## config.mk

```make
export PLATFORM = ihp-sg13g2
export DESIGN_NAME = uart_cfg_arb
export DESIGN_NICKNAME = d
export VERILOG_FILES = /design/src/rtl/uart_cfg_arb.sv
export SDC_FILE = /design/constraint.sdc
export NUM_CORES = 1
export LEC_CHECK = 0
export BUFFER_PORTS_ARGS = -buffer_cell sg13g2_buf_2
export CORE_MARGIN = 35
export CORE_UTILIZATION = 52
export CTS_CLUSTER_DIAMETER = 150
export DETAILED_ROUTE_END_ITERATION = 16
export GPL_TIMING_DRIVEN = 0
export PLACE_DENSITY = 0.82
export SLEW_MARGIN = 0
export SYNTH_ARGS = -nofsm -noshare
export SYNTH_HDL_FRONTEND = slang
export SYNTH_SLANG_ARGS = --single-unit
```

## constraint.sdc

```tcl
create_clock -name clk -period 2.3 [get_ports clk]
set_input_delay 0.46 -clock clk [delete_from_list [all_inputs] [get_ports clk]]
set_output_delay 0.46 -clock clk [all_outputs]
set_load 0.01 [all_outputs]
```

## src/rtl/uart_cfg_arb.sv

```systemverilog
// Round-robin arbiter that lets several requesters share the single
// configuration port of a UART transmit controller. Each granted transaction
// raises cfg_req for a fixed number of cycles, waits for the controller to go
// busy and then idle again, and reports completion or timeout to the winner.
module uart_cfg_arb #(
  parameter int NUM_REQ  = 4,
  parameter int REQ_HOLD = 4,
  parameter int GAP_CYC  = 4,
  parameter int BUSY_TO  = 256,
  parameter int DONE_TO  = 1 << 20,
  localparam int ID_W    = (NUM_REQ > 1) ? $clog2(NUM_REQ) : 1
) (
  input  logic                   clk,
  input  logic                   rst,
  input  logic [NUM_REQ-1:0]     req_vld,
  input  logic [8*NUM_REQ-1:0]   req_addr,
  input  logic [16*NUM_REQ-1:0]  req_value,
  output logic [NUM_REQ-1:0]     req_ack,
  output logic [NUM_REQ-1:0]     req_err,
  output logic [7:0]             cfg_addr,
  output logic [15:0]            cfg_value,
  output logic                   cfg_req,
  input  logic                   cfg_done,
  output logic                   busy,
  output logic [ID_W-1:0]        grant_id
);

  localparam int HOLD_W = $clog2(REQ_HOLD + 1);
  localparam int GAP_W  = $clog2(GAP_CYC + 1);

  localparam logic [ID_W-1:0]   LAST_ID   = ID_W'(NUM_REQ - 1);
  localparam logic [HOLD_W-1:0] HOLD_LAST = HOLD_W'(REQ_HOLD - 1);
  localparam logic [GAP_W-1:0]  GAP_MAX   = GAP_W'(GAP_CYC);
  localparam logic [23:0]       BUSY_LAST = 24'(BUSY_TO - 1);
  localparam logic [23:0]       DONE_LAST = 24'(DONE_TO - 1);

  typedef enum logic [2:0] {
    S_IDLE,
    S_REQ,
    S_WAIT_BUSY,
    S_WAIT_DONE,
    S_ACK,
    S_ERR
  } state_t;

  state_t            state_q, state_d;
  logic [ID_W-1:0]   grant_id_q, grant_id_d;
  logic [7:0]        cfg_addr_q, cfg_addr_d;
  logic [15:0]       cfg_value_q, cfg_value_d;
  logic              cfg_req_q, cfg_req_d;
  logic [HOLD_W-1:0] hold_cnt_q, hold_cnt_d;
  logic [GAP_W-1:0]  gap_cnt_q, gap_cnt_d;
  logic              seen_busy_q, seen_busy_d;
  logic [23:0]       to_cnt_q, to_cnt_d;

  logic [7:0]        addr_arr  [NUM_REQ];
  logic [15:0]       value_arr [NUM_REQ];
  logic              pick_found;
  logic [ID_W-1:0]   pick_id;
  logic [ID_W-1:0]   cand;
  logic              grant;

  for (genvar g = 0; g < NUM_REQ; g++) begin : g_unpack
    assign addr_arr[g]  = req_addr[8*g +: 8];
    assign value_arr[g] = req_value[16*g +: 16];
  end

  // Round-robin search starting just after the last winner, wrapping at NUM_REQ-1.
  always_comb begin
    pick_found = 1'b0;
    pick_id    = grant_id_q;
    cand       = grant_id_q;
    for (int i = 0; i < NUM_REQ; i++) begin
      cand = (cand == LAST_ID) ? '0 : cand + 1'b1;
      if (!pick_found && req_vld[cand]) begin
        pick_found = 1'b1;
        pick_id    = cand;
      end
    end
  end

  assign grant = (state_q == S_IDLE) && pick_found && cfg_done && (gap_cnt_q >= GAP_MAX);

  // Transaction sequencing: grant, hold cfg_req, wait busy, wait idle, report.
  always_comb begin
    state_d     = state_q;
    grant_id_d  = grant_id_q;
    cfg_addr_d  = cfg_addr_q;
    cfg_value_d = cfg_value_q;
    hold_cnt_d  = hold_cnt_q;
    seen_busy_d = seen_busy_q | ((state_q != S_IDLE) & ~cfg_done);
    unique case (state_q)
      S_IDLE: begin
        if (grant) begin
          state_d     = S_REQ;
          grant_id_d  = pick_id;
          cfg_addr_d  = addr_arr[pick_id];
          cfg_value_d = value_arr[pick_id];
          hold_cnt_d  = '0;
          seen_busy_d = 1'b0;
        end
      end
      S_REQ: begin
        if (hold_cnt_q == HOLD_LAST) begin
          state_d = (seen_busy_q || !cfg_done) ? S_WAIT_DONE : S_WAIT_BUSY;
        end else begin
          hold_cnt_d = hold_cnt_q + 1'b1;
        end
      end
      S_WAIT_BUSY: begin
        if (!cfg_done) begin
          state_d = S_WAIT_DONE;
        end else if (to_cnt_q >= BUSY_LAST) begin
          state_d = S_ERR;
        end
      end
      S_WAIT_DONE: begin
        if (cfg_done) begin
          state_d = S_ACK;
        end else if (to_cnt_q >= DONE_LAST) begin
          state_d = S_ERR;
        end
      end
      S_ACK:   state_d = S_IDLE;
      S_ERR:   state_d = S_IDLE;
      default: state_d = S_IDLE;
    endcase
  end

  // Request strobe, inter-transaction gap and saturating timeout bookkeeping.
  // The timeout counter runs from grant through S_WAIT_BUSY and restarts on
  // entry to S_WAIT_DONE, so each timeout measures its own interval.
  always_comb begin
    cfg_req_d = (state_d == S_REQ);
    if (cfg_req_q) begin
      gap_cnt_d = '0;
    end else if (gap_cnt_q >= GAP_MAX) begin
      gap_cnt_d = GAP_MAX;
    end else begin
      gap_cnt_d = gap_cnt_q + 1'b1;
    end
    if ((state_q == S_IDLE) || ((state_d == S_WAIT_DONE) && (state_q != S_WAIT_DONE))) begin
      to_cnt_d = '0;
    end else if (to_cnt_q != '1) begin
      to_cnt_d = to_cnt_q + 1'b1;
    end else begin
      to_cnt_d = to_cnt_q;
    end
  end

  // Completion pulses go to the requester that owns the current transaction.
  always_comb begin
    req_ack = '0;
    req_err = '0;
    if (state_q == S_ACK) req_ack[grant_id_q] = 1'b1;
    if (state_q == S_ERR) req_err[grant_id_q] = 1'b1;
  end

  // State registers; grant_id resets to the last index so requester 0 wins first.
  always_ff @(posedge clk or posedge rst) begin
    if (rst) begin
      state_q     <= S_IDLE;
      grant_id_q  <= LAST_ID;
      cfg_addr_q  <= '0;
      cfg_value_q <= '0;
      cfg_req_q   <= 1'b0;
      hold_cnt_q  <= '0;
      gap_cnt_q   <= GAP_MAX;
      seen_busy_q <= 1'b0;
      to_cnt_q    <= '0;
    end else begin
      state_q     <= state_d;
      grant_id_q  <= grant_id_d;
      cfg_addr_q  <= cfg_addr_d;
      cfg_value_q <= cfg_value_d;
      cfg_req_q   <= cfg_req_d;
      hold_cnt_q  <= hold_cnt_d;
      gap_cnt_q   <= gap_cnt_d;
      seen_busy_q <= seen_busy_d;
      to_cnt_q    <= to_cnt_d;
    end
  end

  assign cfg_addr  = cfg_addr_q;
  assign cfg_value = cfg_value_q;
  assign cfg_req   = cfg_req_q;
  assign busy      = (state_q != S_IDLE);
  assign grant_id  = grant_id_q;

endmodule

```

## ihp-sg13g2_excerpts/config.mk

```make
# From ihp-sg13g2/config.mk (excerpt)
# A value set with ?= is a default, which the design's own settings replace.
export DONT_USE_CELLS += \
sg13g2_lgcp_1 \
sg13g2_sighold \
sg13g2_slgcp_1 \
sg13g2_dfrbp_2
export MIN_ROUTING_LAYER    ?= Metal2
export MAX_ROUTING_LAYER    ?= Metal5
```

## ihp-sg13g2_excerpts/tech.lef

```lef
# From ihp-sg13g2/lef/sg13g2_tech.lef (excerpt)
LAYER Metal2
  TYPE ROUTING ;
  DIRECTION VERTICAL ;
  PITCH 0.48 ;
  WIDTH 0.20 ;
END Metal2
LAYER Metal3
  TYPE ROUTING ;
  DIRECTION HORIZONTAL ;
  PITCH 0.42 ;
  WIDTH 0.20 ;
END Metal3
LAYER Metal4
  TYPE ROUTING ;
  DIRECTION VERTICAL ;
  PITCH 0.48 ;
  WIDTH 0.20 ;
END Metal4
LAYER Metal5
  TYPE ROUTING ;
  DIRECTION HORIZONTAL ;
  PITCH 0.42 ;
  WIDTH 0.20 ;
END Metal5
# From ihp-sg13g2/lef/sg13g2_stdcell.lef (excerpt)
SITE CoreSite
  CLASS CORE ;
  SIZE 0.48 BY 3.78 ;
END CoreSite
```

## ihp-sg13g2_excerpts/setRC.tcl

```tcl
# From ihp-sg13g2/setRC.tcl (excerpt)
# Resistance in kohm and capacitance in pF, per um of wire. Final timing uses extracted values instead.
set_layer_rc -layer Metal2 -resistance 2.53519E-03 -capacitance 1.69121E-04
set_layer_rc -layer Metal3 -resistance 1.54329E-03 -capacitance 1.82832E-04
set_layer_rc -layer Metal4 -resistance 6.31424E-04 -capacitance 1.66454E-04
set_layer_rc -layer Metal5 -resistance 6.84051E-04 -capacitance 8.57431E-05
set_wire_rc -signal -resistance 2.07259E-03 -capacitance 1.73072E-04
set_wire_rc -clock -resistance 2.48603E-03 -capacitance 1.44812E-04
```

## ihp-sg13g2_excerpts/cells.lib

```liberty
/* Parts of the Liberty data used for synthesis and timing (excerpt, values as in the source). It
   holds, for a selection of cell families, the type with the most instances after synthesis of run
   1. It also covers part of the worst setup path after synthesis of run 1. Delay tables are given
   for some arcs of that path. Everything else is left out. */
/* ihp-sg13g2/lib/sg13g2_stdcell_typ_1p20V_25C.lib */
library (sg13g2_stdcell_typ_1p20V_25C) {
  delay_model : table_lookup;
  capacitive_load_unit (1,pf);
  leakage_power_unit : "1pW";
  time_unit : "1ns";
  voltage_unit : "1V";
  input_threshold_pct_fall : 50;
  input_threshold_pct_rise : 50;
  nom_temperature : 25;
  nom_voltage : 1.2;
  output_threshold_pct_fall : 50;
  output_threshold_pct_rise : 50;
  slew_lower_threshold_pct_fall : 20;
  slew_lower_threshold_pct_rise : 20;
  slew_upper_threshold_pct_fall : 80;
  slew_upper_threshold_pct_rise : 80;
  operating_conditions (sg13g2_stdcell_typ_1p20V_25C) {
    process : 1;
    temperature : 25;
    voltage : 1.2;
  }
  lu_table_template (TIMING_DELAY_7x7ds1) {
    variable_1 : input_net_transition;
    variable_2 : total_output_net_capacitance;
  }
  cell (sg13g2_a21oi_1) {
    area : 9.072;
    pin (Y) {
      direction : "output";
      function : "!((A1*A2)+B1)";
      timing () {
        related_pin : "A2";
        timing_sense : negative_unate;
        timing_type : combinational;
        cell_fall (TIMING_DELAY_7x7ds1) {
          index_1 ("0.0186, 0.0966, 0.174, 0.3294, 0.6408, 1.263, 2.5074");
          index_2 ("0.001, 0.0234, 0.039, 0.0648, 0.108, 0.18, 0.3");
          values ( \
            "0.0437264, 0.138243, 0.202253, 0.307777, 0.484323, 0.777835, 1.26719", \
            "0.0725252, 0.175583, 0.240124, 0.345771, 0.522307, 0.816419, 1.30523", \
            "0.0914559, 0.207923, 0.275062, 0.381905, 0.558629, 0.85247, 1.34211", \
            "0.117786, 0.261257, 0.336195, 0.449849, 0.629933, 0.924408, 1.41415", \
            "0.153592, 0.344823, 0.436272, 0.566693, 0.762833, 1.06775, 1.55973", \
            "0.200996, 0.46861, 0.587389, 0.752247, 0.983912, 1.32493, 1.84301", \
            "0.265774, 0.637842, 0.805929, 1.027, 1.32473, 1.73945, 2.33171" \
          );
        }
      }
    }
    pin (A1) {
      direction : "input";
      capacitance : 0.00301392;
    }
    pin (A2) {
      direction : "input";
      capacitance : 0.00304949;
    }
    pin (B1) {
      direction : "input";
      capacitance : 0.00287829;
    }
  }
  cell (sg13g2_dfrbpq_1) {
    area : 48.9888;
    cell_leakage_power : 510.516;
    pin (Q) {
      direction : "output";
      function : "IQ";
    }
    pin (CLK) {
      direction : "input";
      capacitance : 0.00276968;
    }
    pin (D) {
      direction : "input";
      capacitance : 0.00141962;
    }
    pin (RESET_B) {
      direction : "input";
      capacitance : 0.00508666;
    }
    ff (IQ,IQN) {
      clear : "RESET_B'";
      clocked_on : "CLK";
      next_state : "D";
    }
  }
  cell (sg13g2_mux2_1) {
    area : 18.144;
    cell_leakage_power : 246.339;
    pin (X) {
      direction : "output";
      function : "(!S*A0)+(S*A1)";
    }
    pin (A0) {
      direction : "input";
      capacitance : 0.00278055;
    }
    pin (A1) {
      direction : "input";
      capacitance : 0.00288461;
    }
    pin (S) {
      direction : "input";
      capacitance : 0.00505031;
    }
  }
  cell (sg13g2_nand2b_1) {
    area : 9.072;
    pin (Y) {
      direction : "output";
      function : "!(!A_N*B)";
      timing () {
        related_pin : "A_N";
        timing_sense : positive_unate;
        timing_type : combinational;
        cell_rise (TIMING_DELAY_7x7ds1) {
          index_1 ("0.0186, 0.0966, 0.174, 0.3294, 0.6408, 1.263, 2.5074");
          index_2 ("0.001, 0.0234, 0.039, 0.0648, 0.108, 0.18, 0.3");
          values ( \
            "0.0520899, 0.117563, 0.161084, 0.23316, 0.35317, 0.5536, 0.887144", \
            "0.0854411, 0.151485, 0.195193, 0.267197, 0.387421, 0.587662, 0.921631", \
            "0.106475, 0.173123, 0.216762, 0.288729, 0.409, 0.609352, 0.943071", \
            "0.136113, 0.205001, 0.248552, 0.320037, 0.440378, 0.640785, 0.97438", \
            "0.176159, 0.251246, 0.294552, 0.365985, 0.48575, 0.68581, 1.01954", \
            "0.230913, 0.318409, 0.361631, 0.432675, 0.552261, 0.75204, 1.08467", \
            "0.301708, 0.409804, 0.456663, 0.529058, 0.649462, 0.848381, 1.18183" \
          );
        }
      }
    }
    pin (A_N) {
      direction : "input";
      capacitance : 0.00224218;
    }
    pin (B) {
      direction : "input";
      capacitance : 0.00302537;
    }
  }
  cell (sg13g2_nor2_1) {
    area : 7.2576;
    cell_leakage_power : 82.9235;
    pin (Y) {
      direction : "output";
      function : "!(A+B)";
    }
    pin (A) {
      direction : "input";
      capacitance : 0.00304068;
    }
    pin (B) {
      direction : "input";
      capacitance : 0.00291906;
    }
  }
}
```

# Word-level counts from Yosys, hierarchy flattened
# Index checks and enable logic that the tools add are counted.
[op_classes] n_addsub=7 order_cmp=10 n_eq_ne=16 n_mux=47 bitwise=4 reduce_logical=20
[ops] cell="24-bit two-way mux" count=2
[ops] cell="16-bit binary-select mux with 2-bit select" count=1
[ops] cell="16-bit two-way mux" count=2
[ops] cell="3-bit two-way mux" count=10
[ops] cell="24-bit by 1-bit adder with 24-bit output, second input constant" count=1
[ops] cell="24-bit by 20-bit greater-or-equal comparator with 1-bit output, second input constant" count=1
[ops] cell="24-bit by 8-bit greater-or-equal comparator with 1-bit output, second input constant" count=1
[ops] cell="24-bit inequality test, second input constant" count=1
[ops] cell="8-bit binary-select mux with 2-bit select" count=1
[ops] cell="2-bit two-way mux" count=8
[ops] cell="8-bit two-way mux" count=2
[ops] cell="2-bit by 3-bit less-than comparator with 1-bit output, second input constant" count=5
[ops] cell="3-bit by 2-bit == test with 1-bit output, second input constant" count=4
[ops] cell="1-bit two-way mux" count=12
[ops] cell="3-bit one-hot mux with 4 select lines" count=1
[ops] cell="2-bit by 1-bit adder with 2-bit output, second input constant" count=4
[ops] cell="1-bit binary-select mux with 2-bit select" count=4
[ops] cell="2-bit == test, second input constant" count=4
[ops] cell="1-bit logical AND" count=8
[ops] cell="4-bit two-way mux" count=2
[ops] cell="3-bit by 1-bit adder with 3-bit output, second input constant" count=2
[ops] cell="3-bit by 1-bit == test with 1-bit output, second input constant" count=2
[ops] cell="3-bit == test, second input constant" count=2
[ops] cell="3-bit greater-or-equal comparator, second input constant" count=2
[ops] cell="other kinds (16)" count=22
[totals] reg_bits=61 inputBits=103 out_inout_bits=36

# Depth between registers and ports, before layout
# Gate-level depths: netlist of run 1.
[logic_depth] word_depth=23 depth_mapped=10 depth_no_buf=6

# Least setup slack after synthesis of run 1
# No wires, ideal clock.
[synth_path] kind="input-to-reg" startpoint="input port req_vld[2]" endpoint="register cfg_value_q[0] (netlist: cfg_value[0])" setup_ns=0.120 arrival_ns=1.305 path_slack_ns=0.874 path_stages=8 path_cell_list="nand2b_1 > a21oi_1 > nor3_2 > buf_2 > buf_2 > mux2_1 > nor2_1 > nor3_1"
[synth_via] elab_chain_cells=16 word_cells_on_any_way=30
[synth_lines] element="start, declared" line_no="15" source="input logic [NUM_REQ-1:0] req_vld,"
[synth_lines] element="1-bit binary-select mux with 2-bit select" line_no="75" source="if (!pick_found && req_vld[cand]) begin"
[synth_lines] element="1-bit two-way mux (implied by the code)" line_no="75"
[synth_lines] element="1-bit two-way mux" line_no="75"
[synth_lines] element="1-bit logical NOT" line_no="75"
[synth_lines] element="1-bit logical AND" line_no="75"
[synth_lines] element="1-bit two-way mux" line_no="75"
[synth_lines] element="1-bit logical NOT" line_no="75"
[synth_lines] element="1-bit logical AND" line_no="75"
[synth_lines] element="1-bit two-way mux" line_no="75"
[synth_lines] element="1-bit logical NOT" line_no="75"
[synth_lines] element="1-bit logical AND" line_no="75"
[synth_lines] element="2-bit two-way mux / 1-bit two-way mux (equally long branches)" line_no="75"
[synth_lines] element="2-bit NOT with 3-bit output (implied by the code) / 1-bit logical AND (equally long branches)" line_no="98, 82"
[synth_lines] element="16-bit binary-select mux with 2-bit select / 1-bit logical AND (equally long branches)" line_no="98, 82"
[synth_lines] element="16-bit two-way mux (implied by the code) / 1-bit logical AND (equally long branches)" line_no="98, 82"
[synth_lines] element="16-bit two-way mux (implied by the code) / 2-bit AND reduction (equally long branches)"
[synth_lines] element="end signal, assigned" line_no="175" source="cfg_value_q <= cfg_value_d;"
[synth_lines] element="end, declared" line_no="49" source="logic [15:0] cfg_value_q, cfg_value_d;"
# Parallel ways exist; a longest one is shown, timed or not. The select of a mux whose other input is x is not followed.
# A chain may end at the register's enable or synchronous reset.

# Final worst setup path of run 1
[layout_path] startpoint="register grant_id_q[1] (netlist: grant_id[1])" endpoint="register cfg_value_q[0] (netlist: cfg_value[0])"
[layout_via] elab_chain_cells=18 word_cells_on_any_way=42
[layout_lines] element="start, declared" line_no="47" source="logic [ID_W-1:0] grant_id_q, grant_id_d;"
[layout_lines] element="start signal, assigned" line_no="173" source="grant_id_q <= grant_id_d;"
[layout_lines] element="parallel branches: the longest is 18 deep, another holds 2-bit by 1-bit adder with 2-bit output"
# Several ways; the timed one is not identified. The select of a mux whose other input is x is not followed.

# Use of the excerpt's cells after synthesis of run 1
[synth_cells_by_type] lib_cell="nor2_1" count=104 area_um2=754.8
[synth_cells_by_type] lib_cell="dfrbpq_1" count=61 area_um2=2988.3
[synth_cells_by_type] lib_cell="mux2_1" count=49 area_um2=889.1
[synth_cells_by_type] lib_cell="a21oi_1" count=9 area_um2=81.6
[synth_cells_by_type] lib_cell="nand2b_1" count=6 area_um2=54.4
[synth_cells_by_type] lib_cell="other types (24)" count=187 area_um2=1841.6
[synth_cells_by_type] lib_cell="all cells" count=416 area_um2=6609.9

# Cell delays on the worst setup path before layout of run 1
# No wires, ideal clock.
[synth_path_start] kind="input-to-reg" input_arrival_ns=0.4600
[synth_arcs] lib_cell="nand2b_1" arc="A_N to Y" edge_in_out="rise to rise" input_transition_ns=0.0000 output_load_pF=0.0031 cell_delay_ns=0.0502 out_arrival_ns=0.5102
[synth_arcs] lib_cell="a21oi_1" arc="A2 to Y" edge_in_out="rise to fall" input_transition_ns=0.0246 output_load_pF=0.0058 cell_delay_ns=0.0664 out_arrival_ns=0.5767
[synth_arcs] lib_cell="nor3_2" arc="A to Y" edge_in_out="fall to rise" input_transition_ns=0.0580 output_load_pF=0.0095 cell_delay_ns=0.1209 out_arrival_ns=0.6976
[synth_arcs] lib_cell="buf_2" arc="A to X" edge_in_out="rise to rise" input_transition_ns=0.1002 output_load_pF=0.0485 cell_delay_ns=0.1684 out_arrival_ns=0.8659
[synth_arcs] lib_cell="buf_2" arc="A to X" edge_in_out="rise to rise" input_transition_ns=0.1080 output_load_pF=0.0490 cell_delay_ns=0.1716 out_arrival_ns=1.0375
[synth_arcs] lib_cell="mux2_1" arc="S to X" edge_in_out="rise to fall" input_transition_ns=0.1090 output_load_pF=0.0028 cell_delay_ns=0.1808 out_arrival_ns=1.2183
[synth_arcs] lib_cell="nor2_1" arc="B to Y" edge_in_out="fall to rise" input_transition_ns=0.0344 output_load_pF=0.0030 cell_delay_ns=0.0520 out_arrival_ns=1.2703
[synth_arcs] lib_cell="nor3_1" arc="C to Y" edge_in_out="rise to fall" input_transition_ns=0.0523 output_load_pF=0.0014 cell_delay_ns=0.0352 out_arrival_ns=1.3054
[synth_capture] arrival_ns=1.3054 required_ns=2.1797 path_slack_ns=0.8743

==> results.toml, run 1 <==
[setup_path]
path_max_fanout = 8
path_common_cell = "buf_1"
cp.arrival_ps = 2070
critical_path_class = "reg2reg"
path_cells = "buf_1 -> inv_1 -> a21oi_1 -> nor3_2 -> buf_2 -> buf_1 -> buf_2 -> buf_1 -> mux2_1 -> nor2_1 -> nor3_1"
crit_required_ps = 2520
critPathSlowestCell = "buf_1"
cp-end-kind = "flop"
startpoint_type = "flop"
critPathMaxStageDelay_ps = 220

[global_routing]
grt_max_degree = 17
antenna_found_initial = 0
gr-total-overflow = 0
grt_pass1_wl_um = 27040
grt_pass1_vias = 3776
track_usage_pct = 7.385

[logic_synthesis]
synth.distinct_cells = 29
synth.area.top_cells = "dfrbpq_1, mux2_1, nor2_1"
syn_inst = 416
syn_area_sq_um = 6610
ys_seq_area_share_pct = 45.21
syn_avg_cell_area_sq_um = 15.89
synth.ff_latch_count = 61
yosys_warnings = 1
synth_top_cell_area_share_pct = 45.21
synth_ff_type = "dfrbpq_1"
yosys.area.top_type = "dfrbpq_1"
synth.net_count = 519

[placed_design]
routabilityCongestion = 0.6269
hpwl_um = 15360
io_buffer_count = 138

[timing]
drv_fanout = 1
clock_skew_ps = 6.690
min_period_over_period_pct = 80.40
setup-tns-final_ps = 0
min_period_ps = 1849
fmax_ghz = 0.5408
worst_pin_slew_ps = 262.9
max-slew-margin-rel_pct = 89.51
hold_viol_final = 0
rsz0062_at_grt = "no"
setup_viol = 0
slew_viol_final = 0

[routing]
via_count = 3536
firstDrtPassIters = 4
ant_nets = 0
drt_wl_total_um = 18530
routed_via_density = 5.874
drtIter0Drc = 146
drc_errors = 0
avgRoutedWirePerCell_um = 30.78

[die]
ios = 139
dieArea_sq_um = 33400
rows = 29
die_w_um = 182.7
core-area_sq_um = 12310
initial_utilization_pct = 53.68
tapCellCount = 0
fp.dieH_um = 182.7

[clocking]
cts_buffers = 17
clk_latency_ps = 330
cts-resized-gates = 0
cts-root-buf = "buf_4"
postCtsSetupRepairBufs = 0
clk_pin_slew_worst_paths_ps = 30
cts-hold-fix-buffers = 0
cts_tree = "done"
cts.sinks = 61
clockBufferDepth = 2
htreeDepth = 4

[flow_run]
drv_cap = 0

[finish]
diodes = 0
syn2layout_area_growth_pct = 28.19
drive_above_1_share_pct = 27.57
nets = 704
final_common_cell = "buf_2"
utilization_pct = 68.82
final_cell_mix = "buf_2, nor2_1, dfrbpq_1, buf_1, mux2_1"

[min_path]
worstHoldPathType = "reg2reg"

[pwr]
power.leakage_nw = 300.3
power_density_nw_per_um2 = 494.4
max-vdd-ir-drop_mv = 4.440

[status]
status = "finished with violations"
violations = "fanout limit"
[worst paths after layout]
path                           endpoint    startpoint  slack, ps  cells after the start
max in group asynchronous   cfg_addr[2]           rst       1200                      5
max                        cfg_value[0]   grant_id[1]        450                     11
min reg2reg                gap_cnt_q[0]  gap_cnt_q[0]        280                      1
min                        gap_cnt_q[0]  gap_cnt_q[0]        280                      1
min in group asynchronous   to_cnt_q[0]           rst        470                      3
max reg2reg                cfg_value[0]   grant_id[1]        450                     11
[layout make-up]
cell class,count,area [sq um]
Fill cell,573,3839
Multi-Input combinational cell,316,3308
Sequential cell,61,2988
Timing Repair Buffer,166,1455
Clock buffer,17,391.9
Buffer,27,248.6
Inverter,12,65.32
Clock inverter,3,16.33
[critical path: cells and delay by family, from the launching register on]
family          cells  cell delay (ps)
compound gates      1               70
buf+inv             6             1010
flops               1              170
mux                 1              210
simple gates        3              280
[cells in the mapped netlist (3+ instances only)]
cell type and number:
dfrbpq_1 61, nor4_1 8, o21ai_1 12, nand2_1 21
and3_1 4, and2_1 6, or2_1 3, nand2b_1 6
buf_1 21, and4_1 5, buf_2 4, a21oi_1 9
xor2_1 15, a21o_1 4, nand4_1 10, nand3_1 14
nor2b_1 3, nor2_1 104, inv_1 12, nor3_1 34
mux2_1 49
[flip-flops by register name, summed over array words and instances, names as in the netlist]
register,cells
cfg_addr,8
gap_cnt_q,3
state_q,3
to_cnt_q,24
cfg_value,16
seen_busy_q,1
cfg_req,1
grant_id,2
hold_cnt_q,3
[stage by stage]
| step | hold slack (ps) | instance area, sq um | power, mW | setup WS, ps | cells |
|---|---|---|---|---|---|
| floorplan | 255.2 | 6610 | 2.841 | 561.7 | 416 |
| global placement | 267.3 | 7862 | 3.294 | 135.6 | 554 |
| detailed placement | 270.8 | 8065 | 3.377 | 261.7 | 582 |
| CTS | 280.5 | 8473 | 4.215 | 449.8 | 602 |
| global route | 294.6 | 8473 | 4.397 | 329.4 | 602 |
| finish | 279.2 | 8473 | 4.189 | 450.8 | 602 |
[where the power goes]
part	total (mW)	internal [mW]	switching (mW)
combinational	1.38	0.685	0.693
sequential	1.98	1.87	0.116
clock	0.830	0.527	0.303
[metal layers]
metal   up-vias  wire [um]  global-route usage [%]
Metal5        -          0                       0
Metal2     1625       8867                   16.77
Metal4        0        585                       0
Metal1     1834          -                       -
Metal3       77       9079                   13.10
[cell families after synthesis]
group / after synthesis / share of synthesized area, %
flip-flops: 61 / 45.21
AO/OA/AOI/OAI: 27 / 4.090
AND/OR/NAND/NOR: 223 / 28.77
XOR/XNOR: 17 / 3.733
buffers and inverters: 39 / 4.749
multiplexers: 49 / 13.45
No activity file was read; power rests on OpenSTA's default activity.
==> run 2: changes to the inputs <==
==> constraint.sdc (replaced) <==
create_clock -name clk -period 1.9 [get_ports clk]
set_input_delay 0.38 -clock clk [delete_from_list [all_inputs] [get_ports clk]]
set_output_delay 0.38 -clock clk [all_outputs]
set_load 0.01 [all_outputs]
==> run 2 against run 1 <==
The run still ends with fanout limit unresolved. Via count rose by 0.85%. Combinational power is 22% higher. Total power rose by 21%. Cell area is 0.28% higher. Highest routed layer is now Metal5. Sequential power rose by 21%.
==> results.toml, run 2 (synthesized netlist as in run 1, its figures left out) <==
[status]
status = "finished with violations"
violations = "fanout limit"

[routing]
drc_errors = 0
firstDrtPassIters = 4
drtIter0Drc = 149
avgRoutedWirePerCell_um = 30.81
ant_nets = 0
drt_wl_total_um = 18580
routed_via_density = 5.914
via_count = 3566

[global_routing]
grt_pass1_wl_um = 27040
grt_busiest_layer = "Metal2"
use_metal2_pct = 16.77
gr-total-overflow = 0
grt_max_degree = 17
antenna_found_initial = 0
grt_util_metal4_pct = 0
grt_pass1_vias = 3776
track_usage_pct = 7.385
use_metal3_pct = 13.10

[die]
core-area_sq_um = 12310
dieArea_sq_um = 33400
die_w_um = 182.7
fp.dieH_um = 182.7
rows = 29
ios = 139
tapCellCount = 0
initial_utilization_pct = 53.68

[timing]
fmax_ghz = 0.5687
worst_pin_slew_ps = 263.0
drv_fanout = 1
min_period_ps = 1758
setup_viol = 0
slew_viol_final = 0
clock_skew_ps = 6.837
min_period_over_period_pct = 92.55
setup-tns-final_ps = 0
fin_ws_ps = 141.5
hold_viol_final = 0
max-slew-margin-rel_pct = 89.51

[finish]
nets = 705
drive_above_1_share_pct = 28.03
area.sequential_sq_um = 2988
max_flop_register = "to_cnt_q"
fin_cells = 603
largest_reg_flops = 24
syn2layout_area_growth_pct = 28.55
nFillCells = 571
diodes = 0
final_cell_mix = "buf_2, nor2_1, dfrbpq_1, mux2_1, buf_1"
final_common_cell = "buf_2"
multiInputGateArea_sq_um = 3315
utilization_pct = 69.01

[setup_path]
critPathSlowestCell = "buf_1"
reg2regPathDepth = 11
reg2reg_to = "cfg_value[0]"
r2r_start = "grant_id[1]"
crit_required_ps = 2120
path_common_cell = "buf_2"
path_max_fanout = 8
crit_start = "grant_id[1]"
path_buf_inv = 6
cp.arrival_ps = 1980
startpoint_type = "flop"
cp-end-kind = "flop"
critPathTopFamily = "buffers and inverters"
path_cells = "buf_1 -> inv_1 -> a21oi_1 -> nor3_2 -> buf_2 -> buf_2 -> buf_2 -> buf_1 -> mux2_1 -> nor2_1 -> nor3_1"
critical_path_class = "reg2reg"
rrSetupSlack_ps = 140
critPathMaxStageDelay_ps = 220

[clocking]
cts.sinks = 61
cts-root-buf = "buf_4"
cts-hold-fix-buffers = 0
clk_pin_slew_worst_paths_ps = 30
clockBufferDepth = 2
cts_tree = "done"
clk_latency_ps = 330
htreeDepth = 4
cts_buffers = 17

[placed_design]
routabilityCongestion = 0.6269
dp.cells = 582
io_buffer_count = 138
place_ws_ps = -58.28
hpwl_um = 15360

[pwr]
max-vdd-ir-drop_mv = 5.380
power_mw = 5.087
power_density_nw_per_um2 = 598.6
power.leakage_nw = 299.2

[min_path]
worstHoldPathType = "in2reg"
whs_endpoint = "seen_busy_q"
hold_depth = 2
hold_start = "cfg_done"

[flow_run]
drv_cap = 0
==> run 2: changes by cell type in the layout (fill, tap and decap cells not counted), sizes merged <==
cell	before	now
buf	210	211
==> run 2: what timing repair did <==
item | in CTS | in global routing
endpoints found under the setup margin | 0 | 23
setup buffers | 0 | 1
gates resized for setup | 0 | 2
==> run 2: stage by stage <==
stage / hold slack [ps] / area, sq um
CTS: 212.1 / 8473
detailed placement: 270.8 / 8065
global route: 214.6 / 8497
finish: 226.7 / 8497
global placement: 267.3 / 7862
floorplan: 255.2 / 6610
==> run 2: cell type report <==
type | count | area share (%)
multi-input cells | 316 | 39.01
flip-flops and latches | 61 | 35.17
repair buffers | 167 | 17.32
clock buffers | 17 | 4.612
plain buffers | 27 | 2.925
inverters | 12 | 0.7687
clock inverters | 3 | 0.1922
==> run 2: where the power goes <==
| group | internal [mW] | switching, mW | total, mW |
|---|---|---|---|
| logic | 0.833 | 0.845 | 1.68 |
| registers | 2.26 | 0.143 | 2.40 |
| clock network | 0.638 | 0.369 | 1.01 |
| total | 3.73 | 1.36 | 5.09 |
==> run 2: worst max-delay path by stage <==
stage	cells after the start	end
6_report	11	cfg_value[0]
5_1_grt	11	to_cnt_q[2]
4_1_cts	11	cfg_value[0]
3_5_place_dp	11	cfg_value[1]
3_3_place_gp	2	gap_cnt_q[0]
2_1_floorplan	1	cfg_addr[0]
==> run 2: routing by layer <==
metal	wire, um	vias up	share of wire, %
Metal5	1	-	0.0054
Metal4	412	2	2.2
Metal3	9075	66	49
Metal2	9089	1660	49
Metal1	-	1838	-
==> run 3: changes to the inputs <==
--- a/config.mk
+++ b/config.mk
@@ -11,7 +11,7 @@
 export CTS_CLUSTER_DIAMETER = 150
 export DETAILED_ROUTE_END_ITERATION = 16
 export GPL_TIMING_DRIVEN = 0
-export PLACE_DENSITY = 0.82
+export PLACE_DENSITY = 0.9
 export SLEW_MARGIN = 0
 export SYNTH_ARGS = -nofsm -noshare
 export SYNTH_HDL_FRONTEND = slang
==> run 3 against run 2 <==
The flow still finishes with violations (fanout limit). Wire length up 3.1%. Sequential share of layout area grew 0.075 points. Hold slack improved by 17 ps. Critical path type unchanged. Highest routed layer is now Metal4.
==> results.toml, run 3 (synthesized netlist as in run 1, its figures left out) <==
[placed_design]
routabilityCongestion = 0.6379
io_buffer_count = 138
hpwl_um = 16010
place_ws_ps = -130.1

[finish]
syn2layout_area_growth_pct = 28.27
final_common_cell = "buf_2"
diodes = 0
utilization_pct = 68.86
final_cell_mix = "buf_2, nor2_1, dfrbpq_1, mux2_1, buf_1"
nets = 704
largest_reg_flops = 24
max_flop_register = "to_cnt_q"
drive_above_1_share_pct = 28.07

[timing]
rsz0062_at_grt = "no"
fmax_ghz = 0.5595
setup_viol = 0
hold_viol_final = 0
max-slew-margin-rel_pct = 88.33
clock_skew_ps = 4.999
min_period_over_period_pct = 94.07
min_period_ps = 1787
slew_viol_final = 0
fin_ws_ps = 112.7
setup-tns-final_ps = 0
worst_pin_slew_ps = 292.7
drv_fanout = 1

[die]
die_w_um = 182.7
fp.dieH_um = 182.7
ios = 139
core-area_sq_um = 12310
rows = 29
tapCellCount = 0
initial_utilization_pct = 53.68
dieArea_sq_um = 33400

[setup_path]
critPathMaxStageDelay_ps = 200
path_common_cell = "buf_1"
reg2regPathDepth = 11
cp.arrival_ps = 1970
path_max_fanout = 8
startpoint_type = "flop"
rrSetupSlack_ps = 110
critPathSlowestCell = "nor3_1"
r2r_start = "state_q[1]"
path_cells = "buf_1 -> buf_1 -> nor3_1 -> and2_1 -> buf_1 -> buf_2 -> buf_1 -> buf_1 -> buf_1 -> nor2_1 -> nor3_1"
critical_path_class = "reg2reg"
cp-end-kind = "flop"
reg2reg_to = "cfg_value[0]"
crit_required_ps = 2080

[clocking]
cts_tree = "done"
clk_latency_ps = 330
cts_buffers = 17
cts-root-buf = "buf_4"
cts-resized-gates = 1
clockBufferDepth = 2
clk_pin_slew_worst_paths_ps = 30
cts.sinks = 61
cts-hold-fix-buffers = 0
htreeDepth = 4
postCtsSetupRepairBufs = 0

[routing]
routed_via_density = 6.138
ant_nets = 0
avgRoutedWirePerCell_um = 31.81
drt_wl_total_um = 19150
via_count = 3695
firstDrtPassIters = 4
drtIter0Drc = 368
drc_errors = 0

[pwr]
power_density_nw_per_um2 = 602.3
max-vdd-ir-drop_mv = 16.03
power.leakage_nw = 299.7

[global_routing]
grt_max_degree = 17
track_usage_pct = 7.645
grt_pass1_wl_um = 28260
gr-total-overflow = 0
grt_pass1_vias = 3805
antenna_found_initial = 0

[min_path]
hold_depth = 2
worstHoldPathType = "in2reg"
whs_endpoint = "seen_busy_q"
hold_start = "cfg_done"

[status]
status = "finished with violations"
violations = "fanout limit"

[flow_run]
drv_cap = 0
==> run 3: cell count changes in the layout (fill, tap and decap cells not counted), sizes merged <==
cell  previous run  this run
buf            211       210
==> run 3: routing by layer <==
metal / up-vias / GRT usage, % / routed length (um)
Metal1: 1837 / - / -
Metal2: 1659 / 17.15 / 8513
Metal3: 199 / 13.38 / 9338
Metal4: 0 / 0.4424 / 1298
Metal5: - / 0 / 0
==> run 3: final cells by class <==
class,instances,area (sq um)
plain buffers,27,248.6
clock buffers,17,391.9
clock inverters,3,16.33
fillers,577,3834
inverters,12,65.32
multi-input cells,316,3308
flip-flops and latches,61,2988
repair buffers,166,1461
==> run 3: how the worst max path moves through the flow <==
stage | start | end | slack [ps] | cells after the start
5_1_grt | to_cnt_q[1] | to_cnt_q[2] | 2 | 10
6_report | state_q[1] | cfg_value[0] | 110 | 11
2_1_floorplan | rst | cfg_addr[0] | 240 | 1
4_1_cts | grant_id[1] | cfg_value[3] | 100 | 11
3_5_place_dp | req_vld[2] | cfg_value[3] | -130 | 11
3_3_place_gp | rst | gap_cnt_q[1] | -170 | 2
==> run 3: per-stage QoR <==
stage / hold WS [ps] / instances / total power [mW] / instance area [sq um]
after floorplan: 255.2 / 416 / 3.439 / 6610
after global placement: 265.3 / 554 / 3.983 / 7862
after detailed placement: 268.8 / 582 / 4.110 / 8065
after CTS: 233.5 / 602 / 5.114 / 8475
after global routing: 219.0 / 602 / 5.342 / 8479
final: 243.9 / 602 / 5.107 / 8479
==> run 3: critical path: cells and delay by family (launching register included) <==
kind / cells / cell delay, ps
buffers and inverters: 7 / 930
DFF: 1 / 170
and+or+nand+nor: 4 / 540
==> run 3: where the power goes <==
part / total [mW] / internal [mW] / switching, mW
Combinational: 1.70 / 0.833 / 0.867
Clock: 0.990 / 0.637 / 0.353
Sequential: 2.42 / 2.26 / 0.158
